$ cat src/rtl/multi_timestamp_capture.sv
// rtl/multi_timestamp_capture.sv - multi-channel first-edge timestamp capture with coincidence window
//
// One free-running counter is shared by CHANNELS detect inputs. The first rising
// edge on any channel opens a window of WINDOW cycles. Inside that window the
// first rising edge of each channel is timestamped. The completed set is then
// streamed out one channel per ts_valid/ts_ready handshake, in channel order.
//
// Optional feature: define TIMESTAMP_RELATIVE_EN to report timestamps relative
// to the first edge of the set (mod 2^TS_WIDTH) instead of raw counter values.
//
// Ports:
//   clk         sole clock
//   rst         synchronous active-high reset
//   detect      per-channel level flags; only rising edges count
//   ts_valid    output word valid
//   ts_ready    downstream accepts the word
//   ts_value    timestamp of ts_channel (0 when missed)
//   ts_channel  channel index of the current word
//   ts_hit      channel fired inside the window
//   ts_last     word for channel CHANNELS-1
//   busy        a set is being collected or streamed
module multi_timestamp_capture #(
  parameter int CHANNELS = 4,
  parameter int TS_WIDTH = 32,
  parameter int WINDOW   = 50000,
  localparam int CH_W    = (CHANNELS > 1) ? $clog2(CHANNELS) : 1
) (
  input  logic                clk,
  input  logic                rst,
  input  logic [CHANNELS-1:0] detect,
  output logic                ts_valid,
  input  logic                ts_ready,
  output logic [TS_WIDTH-1:0] ts_value,
  output logic [CH_W-1:0]     ts_channel,
  output logic                ts_hit,
  output logic                ts_last,
  output logic                busy
);

  localparam logic [TS_WIDTH-1:0] WIN = TS_WIDTH'(WINDOW);

  typedef enum logic [1:0] {S_IDLE, S_COLLECT, S_OUTPUT} state_t;

  state_t              state;
  logic [TS_WIDTH-1:0] cnt;
  logic [TS_WIDTH-1:0] wcnt;
  logic [CHANNELS-1:0] prev;
  logic [CHANNELS-1:0] hit;
  logic [TS_WIDTH-1:0] cap [CHANNELS];

`ifdef TIMESTAMP_RELATIVE_EN
  logic [TS_WIDTH-1:0] t0;
  logic [TS_WIDTH-1:0] t0_n;
`endif

  logic [CHANNELS-1:0] edge_det;
  logic [CHANNELS-1:0] hit_n;
  logic [TS_WIDTH-1:0] cap_n [CHANNELS];
  logic                all_hit_n;
  logic [TS_WIDTH-1:0] wcnt_inc;
  logic [CH_W-1:0]     nxt_ch;
  logic [TS_WIDTH-1:0] nxt_raw;
  logic                nxt_hit;
  logic [TS_WIDTH-1:0] nxt_val;
  logic [TS_WIDTH-1:0] first_val;

  assign edge_det = detect & ~prev;
  assign wcnt_inc = wcnt + TS_WIDTH'(1);
  assign nxt_ch   = ts_channel + CH_W'(1);

  // Next-state capture view: the word loaded on entry to OUTPUT must already
  // include captures made in the exit cycle itself.
  always_comb begin
    hit_n = hit;
    cap_n = cap;
    if (state == S_IDLE) begin
      for (int i = 0; i < CHANNELS; i++) begin
        hit_n[i] = edge_det[i];
        cap_n[i] = edge_det[i] ? cnt : '0;
      end
    end else if (state == S_COLLECT) begin
      for (int i = 0; i < CHANNELS; i++) begin
        if (edge_det[i] && !hit[i]) begin
          hit_n[i] = 1'b1;
          cap_n[i] = cnt;
        end
      end
    end
    all_hit_n = &hit_n;

    nxt_raw = '0;
    nxt_hit = 1'b0;
    for (int i = 0; i < CHANNELS; i++) begin
      if (CH_W'(i) == nxt_ch) begin
        nxt_raw = cap[i];
        nxt_hit = hit[i];
      end
    end

`ifdef TIMESTAMP_RELATIVE_EN
    t0_n      = (state == S_IDLE) ? cnt : t0;
    first_val = hit_n[0] ? (cap_n[0] - t0_n) : '0;
    nxt_val   = nxt_hit ? (nxt_raw - t0) : '0;
`else
    first_val = hit_n[0] ? cap_n[0] : '0;
    nxt_val   = nxt_hit ? nxt_raw : '0;
`endif
  end

  always_ff @(posedge clk) begin
    if (rst) begin
      state      <= S_IDLE;
      cnt        <= '0;
      wcnt       <= '0;
      prev       <= '0;
      hit        <= '0;
      for (int i = 0; i < CHANNELS; i++) cap[i] <= '0;
`ifdef TIMESTAMP_RELATIVE_EN
      t0         <= '0;
`endif
      ts_valid   <= 1'b0;
      ts_value   <= '0;
      ts_channel <= '0;
      ts_hit     <= 1'b0;
      ts_last    <= 1'b0;
      busy       <= 1'b0;
    end else begin
      cnt  <= cnt + TS_WIDTH'(1);
      prev <= detect;
      hit  <= hit_n;
      cap  <= cap_n;
`ifdef TIMESTAMP_RELATIVE_EN
      t0   <= t0_n;
`endif
      case (state)
        S_IDLE: begin
          if (|edge_det) begin
            wcnt <= TS_WIDTH'(1);
            busy <= 1'b1;
            // A one-cycle window, or every channel firing at once, leaves
            // nothing more to collect.
            if (all_hit_n || (WINDOW == 1)) begin
              state      <= S_OUTPUT;
              ts_valid   <= 1'b1;
              ts_channel <= '0;
              ts_value   <= first_val;
              ts_hit     <= hit_n[0];
              ts_last    <= 1'b0;
            end else begin
              state <= S_COLLECT;
            end
          end
        end
        S_COLLECT: begin
          wcnt <= wcnt_inc;
          // wcnt_inc reaching WINDOW marks cycle t0+WINDOW-1, the last
          // capturable cycle; its edges are already folded into hit_n.
          if (all_hit_n || (wcnt_inc == WIN)) begin
            state      <= S_OUTPUT;
            ts_valid   <= 1'b1;
            ts_channel <= '0;
            ts_value   <= first_val;
            ts_hit     <= hit_n[0];
            ts_last    <= 1'b0;
          end
        end
        S_OUTPUT: begin
          if (ts_ready) begin
            if (ts_last) begin
              state      <= S_IDLE;
              ts_valid   <= 1'b0;
              ts_value   <= '0;
              ts_channel <= '0;
              ts_hit     <= 1'b0;
              ts_last    <= 1'b0;
              busy       <= 1'b0;
            end else begin
              ts_channel <= nxt_ch;
              ts_value   <= nxt_val;
              ts_hit     <= nxt_hit;
              ts_last    <= (nxt_ch == CH_W'(CHANNELS - 1));
            end
          end
        end
        default: state <= S_IDLE;
      endcase
    end
  end

endmodule

$ cat config.mk
export PLATFORM = asap7
export DESIGN_NAME = multi_timestamp_capture
export DESIGN_NICKNAME = d
export VERILOG_FILES = /design/src/rtl/multi_timestamp_capture.sv
export SDC_FILE = /design/constraint.sdc
export NUM_CORES = 1
export LEC_CHECK = 0
export ABC_AREA = 1
export ABC_CLOCK_PERIOD_IN_PS = 590
export BUFFER_PORTS_ARGS = -buffer_cell BUFx2_ASAP7_75t_R
export CAP_MARGIN = 20
export CORE_MARGIN = 1.5
export CORE_UTILIZATION = 57
export CORNER = WC
export DETAILED_ROUTE_END_ITERATION = 6
export GPL_TIMING_DRIVEN = 1
export PLACE_DENSITY_LB_ADDON = 0.05
export SYNTH_ARGS = -nofsm -noshare
export SYNTH_HDL_FRONTEND = slang
export SYNTH_SLANG_ARGS = --single-unit
$ cat constraint.sdc
# times in ps, capacitances in fF
create_clock -name clk -period 590 [get_ports clk]
set_input_delay 118 -clock clk [delete_from_list [all_inputs] [get_ports clk]]
set_output_delay 118 -clock clk [all_outputs]
set_load 0.5 [all_outputs]
* Word level (Yosys, flattened, before mapping)
Index checks and enable logic that the tools add are counted.
Storage, ports and cells: ROM bits 0, bits in latches 0, register bits after elaboration 240, memories 0, memory bits (writable) 0, output and inout bits 38
Operators by class: bitwise operators 2, add/subtract/negate cells 3, equal/unequal tests 12, shift operators 0, multiply operators 0, mux-type cells 66, $lt $le $gt $ge 0, reductions and logical operators 27, divide/modulo/power cells 0
Operators by type and width (number):
- 2-to-1 mux 32 bit | 20
- 2-to-1 mux 128 bit | 2
- case mux 32 bit (3 select lines) | 1
- adder 32 x 1 -> 32 bit (second input constant) | 2
- case mux 32 bit (2 select lines) | 1
- == test 32 x 16 -> 1 bit (second input constant) | 1
- 2-to-1 mux 1 bit | 24
- 2-to-1 mux 2 bit | 10
- case mux 2 bit (3 select lines) | 2
- AND reduction 4 bit | 3
- nonzero test 2 bit | 5
- case mux 1 bit (3 select lines) | 3
- 2-to-1 mux 4 bit | 2
- AND reduction 2 bit | 4
- != test 2 bit (second input constant) | 3
- AND reduction 6 bit | 1
- AND reduction 5 bit | 1
- AND 4 bit | 1
- == test 2 bit (first input constant) | 2
- == test 2 bit (second input constant) | 2
- logical AND 1 bit | 4
- logical NOT 1 bit | 4
- logical NOT 2 bit | 2
- != test 2 x 1 -> 1 bit (second input constant) | 2
- 8 further kinds | 8

* Logic depth before layout (Yosys ltp)
Gate-level depths: netlist of the first run.
depth in word-level cells 10, gate-level depth with buffers 16, gate-level depth less buffers 14

* Least setup slack after synthesis of the first run
No wires, ideal clock.
path type register to register, from register wcnt[0], to register ts_value[10], setup time 30.0 ps, path buffers 2, clock period less this slack 618.5 ps, required time 560.0 ps, path slack -28.5 ps, data arrival time 588.5 ps, stages on the path, launching flop included 17, cell sequence DFFHQNx1 -> NOR2x2 -> NAND2x2 -> BUFx12f -> NOR2x2 -> NAND2x2 -> INVx4 -> NAND2x2 -> NAND2x2 -> NAND2x2 -> NOR2x1 -> NAND2x2 -> NOR3x1 -> OAI21x1 -> BUFx6f -> OAI21x1 -> NOR2x2
Between the ends: word-level cells in the longest chain between the ends 5
RTL lines:
- from (decl) | line 46 | logic [TS_WIDTH-1:0] wcnt;
- from (signal assigned) | line 155 | wcnt <= wcnt_inc;
- adder 32 x 1 -> 32 bit | line 68 | assign wcnt_inc = wcnt + TS_WIDTH'(1);
- == test 32 x 16 -> 1 bit | line 158 | if (all_hit_n || (wcnt_inc == WIN)) begin
- logical OR 1 bit | line 158
- != test 2 x 1 -> 1 bit (no source line)
- AND reduction 5 bit (no source line)
- to (signal assigned) | line 146 | ts_value <= first_val;
- to (signal assigned) | line 162 | ts_value <= first_val;
- to (signal assigned) | line 179 | ts_value <= nxt_val;
- to (decl) | line 33 | output logic [TS_WIDTH-1:0] ts_value,
No other way between the ends. A chain may end at the register's enable or synchronous reset.

* Final worst setup path of the first run
from register wcnt[14], to register ts_value[22]
Same word-level chain as after synthesis.

==> metrics.csv, run 1 <==
stage,metric,value,unit
drt,drt_iter0_drc,366,
floorplan,die_h,21.8,um
setup_path,slowest_delay,108,ps
cells_and_area,drive_above_1_share,36.8,%
floorplan,rows,69,
synth,yosysWarnings,1,
floorplan,die-area,474,um2
drt,wl_m3,2.17,mm
drt,routed_wl,4.43,mm
clocking,htree_levels,1,
setup_path,critical_path_required,718,ps
cells_and_area,utilization,61.6,%
drt,detail_route.wl_per_cell,2.37,um
placement,gp_congestion,0.566,
timing,finalCritPeriodShare,103,%
setup_path,crit_top_cell,NAND2x1,
cells_and_area,fin_area,215,um2
synth,ys_seq_area_share,34.9,%
clocking,clock_sinks,240,
synth,synth_most_common_cell,INVx1,
drt,highest_layer,M5,
setup_path,crit_path_end_kind,register,
clocking,cts_tree,done,
timing,fin_worst_skew,15.0,ps
floorplan,ios,45,
floorplan,start_util,57.5,%
drt,postRouteAntennaNets,0,
placement,dp_hpwl,2.85,mm
cells_and_area,syn2layout_area_growth,7.16,%
clocking,clk_pin_slew,24,ps
timing,max_freq,1650,MHz
global_route,grt_pass1_wl,6.88,mm
synth,synthTopCellsByCount,"INVx1, DFFHQNx1, BUFx2",
synth,synth_area_leaders,"DFFHQNx1, OA211x2, AO21x1",
synth,async_flop_share,0,%
cells_and_area,diodes,0,
drt,wl_m4,454,um
worst_hold_path,min_path_type,primary input to register,
synth,syn-cell-area,201,um2
setup_path,startpoint_type,register,
drt,drcViolationCount,0,
drt,dr.pass1.iters,4,
status,failed_checks,negative setup slack,
setup_path,crit_chain,NOR2x1 -> NAND2x1 -> BUFx3 -> NOR2x1 -> NAND2x1 -> OR2x2 -> NAND2x1 -> NAND2x1 -> NOR2x1 -> NAND2x2 -> NOR3x1 -> OAI21x1 -> BUFx6f -> BUFx6f -> OAI21x1 -> NOR2x2,
placement,port-buffer-count,44,
floorplan,core_area,349,um2
global_route,grt_pass1_vias,12700,
placement,placed_area,204,um2
synth,synth_area_leader_cell,DFFHQNx1,
pwr,power.leakage,2720,nW
synth,synth_cells,1675,
synth,synth_top_area_share,34.9,%
global_route,grt_start_max_net_pins,47,
timing,rsz0062_at_grt,yes,
cells_and_area,nets,1719,
clocking,cts_max_path_buffers,3,
setup_path,arrival,735,ps
floorplan,die_w,21.8,um
synth,ys_seq_elements,240,
synth,synth_top_flop_cell,DFFHQNx1,
timing,hold_viol_final,0,
setup_path,critical_path_class,register to register,
cells_and_area,fill_cells,1934,
timing,fin_hold_ws,16.6,ps
drt,wl_m2,1.72,mm
synth,synth_cell_type_count,35,
clocking,clock_latency,157,ps
timing,fin_ws,-16.1,ps
timing,worst_pin_slew,232,ps
drt,vias_per_cell,7.56,
timing,maxSlewViolCount,0,
drt,vias,14200,
setup_path,crit_fanout,8,
setup_path,critPathSlowestCell,DFFHQNx1,
pwr,max-vdd-ir-drop,5190,uV
timing,relSlewSlack,27.6,%
job,drv_cap,0,
synth,avgSynthCellArea,0.120,um2
synth,synth_fp_nets,1682,
clocking,cts-buffers-inserted,31,
clocking,root_buffer,BUFx4,
timing,layout_min_cycle_time,606,ps
status,status,finished with violations,
pwr,power_density,9250,mW/mm2
global_route,overflow,0,
timing,finalSetupViolCount,37,
worst_hold_path,hold-path-cell-count,3,
setup_path,reg2regPathDepth,16,
global_route,grt.total_usage,11.1,%
-- layer usage --
layer	track usage (%)	vias up
M1	-	5542
M2	27.2	7715
M3	23.0	799
M4	1.73	96
M5	1.71	0
M6	0	0
M7	0	-
-- sequential cells by signal, summed over array words and instances, names as in the netlist --
signal	count
busy	1
cap	128
cnt	32
hit	4
prev	4
state	2
ts_channel	2
ts_hit	1
ts_last	1
ts_valid	1
ts_value	32
wcnt	32
-- path summary, 6_finish.rpt --
check             startpoint           end  slack [ps]
setup / recovery    wcnt[14]  ts_value[22]         -16
hold / removal      ts_ready      state[1]          17
setup reg to reg    wcnt[14]  ts_value[22]         -16
hold reg to reg      cnt[30]       cnt[30]          79
-- power breakdown --
| part | switching (W) | leakage, nW | internal [W] |
|---|---|---|---|
| Combinational | 0.000498 | 1950 | 0.000533 |
| Sequential | 0.0000445 | 637 | 0.000593 |
| Clock | 0.000141 | 134 | 0.000177 |
| Total | 0.000683 | 2720 | 0.00130 |
-- cell families after synthesis --
kind of cell	Yosys count	share of synthesized area [%]
buf+inv	465	13.6
compound gates	521	28.5
flops	240	34.9
simple gates	442	22.4
xor+xnor	7	0.559
-- per-stage QoR --
step,TNS (ps),power [W],setup slack (ps),cells
finish,-389,0.00199,-16.1,1871
global route,-1121,0.00206,-35.6,1871
CTS,-390,0.00199,-14.7,1858
detailed placement,-509,0.00165,-21.9,1792
global placement,-256,0.00164,-13.4,1792
floorplan,-841,0.00154,-23.2,1675
-- cell usage in the layout, fill, tap and decap left out, types with 24 or more instances in the layout --
master / count
INVx1: 248
DFFHQNx1: 240
BUFx2: 183
AO21x1: 169
OA211x2: 132
NOR2x1: 92
NAND2x1: 83
AND2x2: 78
OAI21x1: 60
AO22x1: 46
NOR2x2: 45
OA21x2: 38
OR3x1: 35
AND2x4: 33
AO221x1: 32
BUFx8: 28
AND3x1: 24
-- critical path, delay by kind of cell (launching register included) --
kind / cells / cell delay (ps)
flops: 1 / 108
buf+inv: 3 / 117
compound gates: 2 / 56
simple gates: 11 / 289
-- final cells by class --
class / count / area [um2] / area share, %
Multi-Input combinational cell: 970 / 104 / 48.4
Timing Repair Buffer: 211 / 18.0 / 8.37
Clock buffer: 52 / 7.30 / 3.40
Inverter: 258 / 11.5 / 5.34
Clock inverter: 2 / 0.233 / 0.108
Tap cell: 138 / 4.02 / 1.87
Sequential cell: 240 / 70.0 / 32.5
-- timing repair --
item	CTS	global route
pin swaps	12	31
endpoints found under the hold margin	4	0
setup buffers	6	13
gates resized for setup	23	11
gates cloned	2	0
endpoints found under the setup margin	38	41
hold buffers	4	0
Power figures use the tool's default switching activity.
==> run 2, diff against run 1 <==
--- a/config.mk
+++ b/config.mk
@@ -9,8 +9,10 @@
 export ABC_CLOCK_PERIOD_IN_PS = 590
 export BUFFER_PORTS_ARGS = -buffer_cell BUFx2_ASAP7_75t_R
 export CAP_MARGIN = 20
+export CELL_PAD_IN_SITES_DETAIL_PLACEMENT = 1
+export CELL_PAD_IN_SITES_GLOBAL_PLACEMENT = 1
 export CORE_MARGIN = 1.5
-export CORE_UTILIZATION = 57
+export CORE_UTILIZATION = 45
 export CORNER = WC
 export DETAILED_ROUTE_END_ITERATION = 6
 export GPL_TIMING_DRIVEN = 1
==> run 2 against run 1 <==
  * The run still ends with negative setup slack unresolved
  * Non-clock buffer count up 35
  * Via count is 2.0% higher
  * Die area is 23% higher
  * Global-route usage down 1.1 points
  * Worst hold slack worse by 3.0 ps
  * Combinational power hardly changed
  * Power rose by 1.3%
  * Final area rose by 2.1%
  * Count of clock-buffer cells in the layout up 5
  * Sequential share of layout area down 0.68 points
  * Setup slack lost 7.9 ps
  * Sequential power barely moved
==> metrics.csv, run 2 (synthesized netlist as in run 1, its figures left out) <==
stage,metric,value,unit,change
clocking,cts_tree,done,,unchanged
worst_hold_path,hp-start,detect[3],,was ts_ready
timing,maxSlewViolCount,0,,unchanged
drt,vias,14400,,was 14200
cells_and_area,layout_commonest_cell,INVx1,,unchanged
setup_path,crit_path_end_kind,register,,unchanged
status,status,finished with violations,,unchanged
cells_and_area,nets,1757,,was 1719
timing,relSlewSlack,26.7,%,was 27.6%
pwr,max-vdd-ir-drop,4350,uV,was 5190 uV
drt,dr.pass1.iters,4,,unchanged
setup_path,reg2reg_from,wcnt[7],,was wcnt[14]
setup_path,rrSetupSlack,-24,ps,was -16 ps
clocking,clk_pin_slew,22,ps,was 24 ps
floorplan,rows,77,,was 69
setup_path,reg2regPathDepth,17,,was 16
clocking,cts_max_path_buffers,3,,unchanged
clocking,clock_sinks,240,,unchanged
drt,routed_wl,4.95,mm,was 4.43 mm
timing,max_freq,1630,MHz,was 1650 MHz
pwr,power_density,9180,mW/mm2,was 9250 mW/mm2
setup_path,startpoint_type,register,,unchanged
timing,finalCritPeriodShare,104,%,was 103%
clocking,cts-buffers-inserted,34,,was 31
placement,port-buffer-count,44,,unchanged
clocking,clock_latency,144,ps,was 157 ps
timing,fin_hold_ws,13.5,ps,was 16.6 ps
placement,dp_hpwl,3.28,mm,was 2.85 mm
worst_hold_path,min_path_type,primary input to register,,unchanged
timing,finalSetupViolCount,37,,unchanged
placement,gp_congestion,0.560,,was 0.566
job,drv_cap,0,,unchanged
clocking,root_buffer,BUFx4,,unchanged
worst_hold_path,hold_end,prev[3],,was state[1]
global_route,grt_pass1_wl,7.46,mm,was 6.88 mm
setup_path,critical_path_class,register to register,,unchanged
timing,fin_worst_skew,11.7,ps,was 15.0 ps
timing,rsz0062_at_grt,yes,,unchanged
setup_path,critPathSlowestCell,DFFHQNx1,,unchanged
global_route,overflow,0,,unchanged
drt,drcViolationCount,0,,unchanged
drt,postRouteAntennaNets,0,,unchanged
cells_and_area,syn2layout_area_growth,9.45,%,was 7.16%
global_route,grt_start_max_net_pins,50,,was 47
setup_path,path_buf_inv,4,,was 3
floorplan,die-area,582,um2,was 474 um2
floorplan,core_area,438,um2,was 349 um2
setup_path,arrival,730,ps,was 735 ps
drt,drt_iter0_drc,295,,was 366
timing,layout_min_cycle_time,614,ps,was 606 ps
clocking,htree_levels,2,,was 1
cells_and_area,largest_register_ffs,128,,unchanged
pwr,power.leakage,2830,nW,was 2720 nW
floorplan,die_h,24.1,um,was 21.8 um
setup_path,slowest_delay,98,ps,was 108 ps
global_route,grt.total_usage,10.0,%,was 11.1%
placement,place_worst_setup_slack,-31.1,ps,was -21.9 ps
setup_path,critical_path_required,706,ps,was 718 ps
floorplan,die_w,24.1,um,was 21.8 um
floorplan,start_util,45.9,%,was 57.5%
floorplan,ios,45,,unchanged
drt,vias_per_cell,7.50,,was 7.56
setup_path,reg2reg_to,ts_value[28],,was ts_value[22]
drt,detail_route.wl_per_cell,2.57,um,was 2.37 um
cells_and_area,largest_register,cap,,unchanged
global_route,grt_pass1_vias,13500,,was 12700
status,failed_checks,negative setup slack,,unchanged
cells_and_area,diodes,0,,unchanged
setup_path,crit_fanout,7,,was 8
timing,fin_ws,-24.0,ps,was -16.1 ps
setup_path,crit_chain,BUFx6f -> NOR2x2 -> NAND2x2 -> NOR2x2 -> NAND2x2 -> BUFx3 -> OAI21x1 -> NAND2x2 -> NAND2x1 -> NOR2x1 -> NAND2x2 -> NOR3x1 -> OAI21x1 -> BUFx6f -> BUFx4f -> AND2x4 -> NOR2x2,,was NOR2x1 -> NAND2x1 -> BUFx3 -> NOR2x1 -> NAND2x1 -> OR2x2 -> NAND2x1 -> NAND2x1 -> NOR2x1 -> NAND2x2 -> NOR3x1 -> OAI21x1 -> BUFx6f -> BUFx6f -> OAI21x1 -> NOR2x2
cells_and_area,final_cell_mix,"INVx1, DFFHQNx1, BUFx2",,unchanged
setup_path,cp_top_family,simple AND/OR/NAND/NOR gates,,unchanged
timing,worst_pin_slew,234,ps,was 232 ps
cells_and_area,drive_above_1_share,39.1,%,was 36.8%
worst_hold_path,hold-path-cell-count,2,,was 3
timing,hold_viol_final,0,,unchanged
setup_path,crit_top_cell,NAND2x2,,was NAND2x1
==> run 2: cell types whose count changed in the layout (fill, tap and decap cells not counted), sizes merged <==
cell,change
BUF,+40
INV,-1
==> run 2: worst max path at each step <==
stage	slack [ps]	cells after the start	to	start
4_1_cts	-23	17	ts_value[28]	wcnt[7]
6_report	-24	17	ts_value[28]	wcnt[7]
3_3_place_gp	-23	16	ts_value[25]	wcnt[2]
2_1_floorplan	-23	16	ts_value[10]	wcnt[0]
3_5_place_dp	-31	15	ts_value[28]	wcnt[5]
5_1_grt	-51	16	ts_value[28]	wcnt[14]
==> run 2: timing repair <==
item                                    in CTS  in global routing
setup buffers                               14                 14
hold endpoints to repair                     0                  1
pin swaps                                   48                 42
endpoints found under the setup margin      37                 50
gates cloned                                 2                  1
hold buffers                                 0                  1
resized for setup                           16                 22
==> run 2: per-layer routing <==
metal / track usage, % / wire [um] / vias up
M4: 1.81 / 348 / 113
M1: - / - / 5619
M5: 2.28 / 130 / 2
M6: 0 / 0 / 2
M7: 0.0383 / 1 / -
M2: 23.6 / 2040 / 8080
M3: 20.8 / 2420 / 622
==> run 2: cell type report <==
class	count	area, um2
Inverter	258	11.5
Fill cell	3038	218
Tap cell	154	4.49
Clock buffer	57	8.06
Multi-Input combinational cell	970	105
Timing Repair Buffer	246	20.9
Sequential cell	240	70.0
Clock inverter	1	0.0729
==> run 2: stage by stage <==
step           utilization, %  cells  power (W)  TNS, ps  instance area, um2
6_report                 50.2   1926    0.00202     -656                 220
4_1_cts                  49.7   1910    0.00202     -416                 217
2_1_floorplan               -   1675    0.00154     -841                 201
3_3_place_gp             47.3   1836    0.00166     -610                 207
3_5_place_dp             47.3   1836    0.00167     -879                 207
5_1_grt                  50.2   1926    0.00209    -1681                 220
==> run 2: power breakdown <==
part | leakage (nW) | switching, W | internal, W | total, W
clock | 145 | 0.000142 | 0.000194 | 0.000336
combinational | 2050 | 0.000504 | 0.000534 | 0.00104
sequential | 637 | 0.0000458 | 0.000594 | 0.000640
==> run 3, diff against run 2 <==
==> constraint.sdc (replaced) <==
# times in ps, capacitances in fF
create_clock -name clk -period 590 [get_ports clk]
set_input_delay 88.5 -clock clk [delete_from_list [all_inputs] [get_ports clk]]
set_output_delay 88.5 -clock clk [all_outputs]
set_load 0.5 [all_outputs]
==> run 3 against run 2 <==
  * The run still ends with negative setup slack unresolved
  * Highest routed layer unchanged
  * Combinational power about the same
  * Maximum frequency down 0.54%
  * First-iteration DRC count up 8.5%
==> metrics.csv, run 3 (synthesized netlist as in run 1, its figures left out) <==
stage,metric,value,unit,change
status,status,finished with violations,,unchanged
status,failed_checks,negative setup slack,,unchanged
floorplan,die_h,24.1,um,unchanged
global_route,grt.total_usage,10.2,%,was 10.0%
global_route,grt_start_max_net_pins,54,,was 50
timing,finalCritPeriodShare,105,%,was 104%
timing,fin_hold_ws,13.6,ps,was 13.5 ps
timing,layout_min_cycle_time,617,ps,was 614 ps
setup_path,crit_path_end_kind,register,,unchanged
timing,fin_worst_skew,9.19,ps,was 11.7 ps
floorplan,start_util,45.9,%,unchanged
placement,dp_hpwl,3.28,mm,about the same
setup_path,critical_path_class,register to register,,unchanged
placement,port-buffer-count,44,,unchanged
setup_path,critical_path_required,706,ps,about the same
cells_and_area,largest_register,cap,,unchanged
setup_path,arrival,734,ps,was 730 ps
cells_and_area,drive_above_1_share,39.6,%,was 39.1%
timing,max_freq,1620,MHz,was 1630 MHz
global_route,grt_pass1_wl,7.61,mm,was 7.46 mm
timing,hold_viol_final,0,,unchanged
drt,dr.pass1.iters,4,,unchanged
drt,routed_wl,5.03,mm,was 4.95 mm
cells_and_area,syn2layout_area_growth,9.78,%,was 9.45%
worst_hold_path,hold-path-cell-count,3,,was 2
setup_path,cp_top_family,simple AND/OR/NAND/NOR gates,,unchanged
worst_hold_path,min_path_type,primary input to register,,unchanged
global_route,overflow,0,,unchanged
timing,maxSlewViolCount,0,,unchanged
job,drv_cap,0,,unchanged
pwr,max-vdd-ir-drop,4410,uV,was 4350 uV
setup_path,reg2regPathDepth,17,,unchanged
timing,fin_ws,-27.3,ps,was -24.0 ps
timing,rsz0062_at_grt,yes,,unchanged
drt,drcViolationCount,0,,unchanged
worst_hold_path,hp-start,detect[2],,was detect[3]
clocking,root_buffer,BUFx4,,unchanged
drt,vias_per_cell,7.50,,about the same
floorplan,die-area,582,um2,unchanged
setup_path,critPathSlowestCell,DFFHQNx1,,unchanged
drt,drt_iter0_drc,320,,was 295
timing,finalSetupViolCount,38,,was 37
cells_and_area,fill_cells,3057,,was 3038
clocking,cts_tree,done,,unchanged
floorplan,rows,77,,unchanged
floorplan,core_area,438,um2,unchanged
clocking,clock_latency,142,ps,was 144 ps
setup_path,crit_chain,BUFx3 -> NOR2x2 -> NAND2x2 -> NOR2x2 -> NAND2x2 -> BUFx3 -> OAI21x1 -> NAND2x1 -> NAND2x2 -> NOR2x2 -> NAND2x2 -> NOR3x1 -> OAI21x1 -> BUFx6f -> BUFx3 -> OAI21x1 -> NOR2x2,,was BUFx6f -> NOR2x2 -> NAND2x2 -> NOR2x2 -> NAND2x2 -> BUFx3 -> OAI21x1 -> NAND2x2 -> NAND2x1 -> NOR2x1 -> NAND2x2 -> NOR3x1 -> OAI21x1 -> BUFx6f -> BUFx4f -> AND2x4 -> NOR2x2
clocking,cts_max_path_buffers,3,,unchanged
drt,postRouteAntennaNets,0,,unchanged
pwr,power_density,9210,mW/mm2,was 9180 mW/mm2
cells_and_area,nets,1766,,was 1757
clocking,htree_levels,2,,unchanged
clocking,clock_sinks,240,,unchanged
worst_hold_path,hold_end,prev[2],,was prev[3]
global_route,grt_pass1_vias,13600,,was 13500
setup_path,rrSetupSlack,-27,ps,was -24 ps
setup_path,startpoint_type,register,,unchanged
setup_path,slowest_delay,89,ps,was 98 ps
placement,gp_congestion,0.563,,was 0.560
cells_and_area,layout_commonest_cell,INVx1,,unchanged
floorplan,die_w,24.1,um,unchanged
setup_path,path_buf_inv,4,,unchanged
timing,worst_pin_slew,227,ps,was 234 ps
pwr,power.leakage,2830,nW,about the same
timing,relSlewSlack,29.0,%,was 26.7%
drt,detail_route.wl_per_cell,2.60,um,was 2.57 um
clocking,clk_pin_slew,22,ps,about the same
cells_and_area,diodes,0,,unchanged
pwr,power,0.00203,W,was 0.00202 W
setup_path,reg2reg_to,ts_value[21],,was ts_value[28]
drt,vias,14500,,was 14400
floorplan,ios,45,,unchanged
setup_path,reg2reg_from,wcnt[5],,was wcnt[7]
setup_path,crit_fanout,8,,was 7
timing,final.setup.tns,-728,ps,was -656 ps
cells_and_area,final_cell_mix,"INVx1, DFFHQNx1, BUFx2",,unchanged
clocking,cts-buffers-inserted,34,,unchanged
cells_and_area,largest_register_ffs,128,,unchanged
## run 3: layer usage
metal	routed length (um)	share of wire, %	track usage [%]	up-vias
M1	-	-	-	5638
M2	2070	41	24.1	8119
M3	2480	49	21.3	641
M4	369	7.3	2.28	111
M5	114	2.3	1.85	2
M6	0	0	0	2
M7	1	0.020	0	-
## run 3: how the worst max path moves through the flow
stage,start,endpoint,slack (ps),depth (start not counted)
floorplan,wcnt[0],ts_value[10],-23,16
detailed placement,wcnt[1],ts_value[13],-43,16
global route,wcnt[5],ts_value[21],-53,17
CTS,wcnt[7],ts_value[25],-23,15
global placement,wcnt[1],ts_value[13],-34,16
finish,wcnt[5],ts_value[21],-27,17
## run 3: final cells by class
class                           instances  area (um2)  area share (%)
Clock buffer                           58        8.05            3.65
Clock inverter                          1      0.0729          0.0331
Inverter                              258        11.5            5.22
Multi-Input combinational cell        970         105            47.6
Sequential cell                       240        70.0            31.8
Tap cell                              154        4.49            2.04
Timing Repair Buffer                  255        21.5            9.74
## run 3: worst min-delay path, stage by stage
cell and delay [ps]:
BUFx2 23, BUFx2 31, AND2x2 31
## run 3: per-stage QoR
step | instances | util [%] | area [um2] | setup slack, ps
after detailed placement | 1839 | 47.3 | 207 | -43.4
after global routing | 1936 | 50.3 | 220 | -53.1
after global placement | 1839 | 47.3 | 207 | -33.8
final | 1936 | 50.3 | 220 | -27.3
after CTS | 1913 | 49.7 | 218 | -23.3
after floorplan | 1675 | - | 201 | -23.2
## run 3: where the power goes
group,switching (W),internal [W]
combinational,0.000508,0.000542
sequential,0.0000467,0.000594
clock,0.000144,0.000192
total,0.000699,0.00133
## run 3: timing repair
action | in CTS | in global routing
setup buffers | 8 | 22
endpoints found under the setup margin | 39 | 116
gates cloned | 2 | 1
endpoints found under the hold margin | 5 | 0
resized for setup | 24 | 24
hold buffers | 5 | 0
pin swaps | 10 | 28
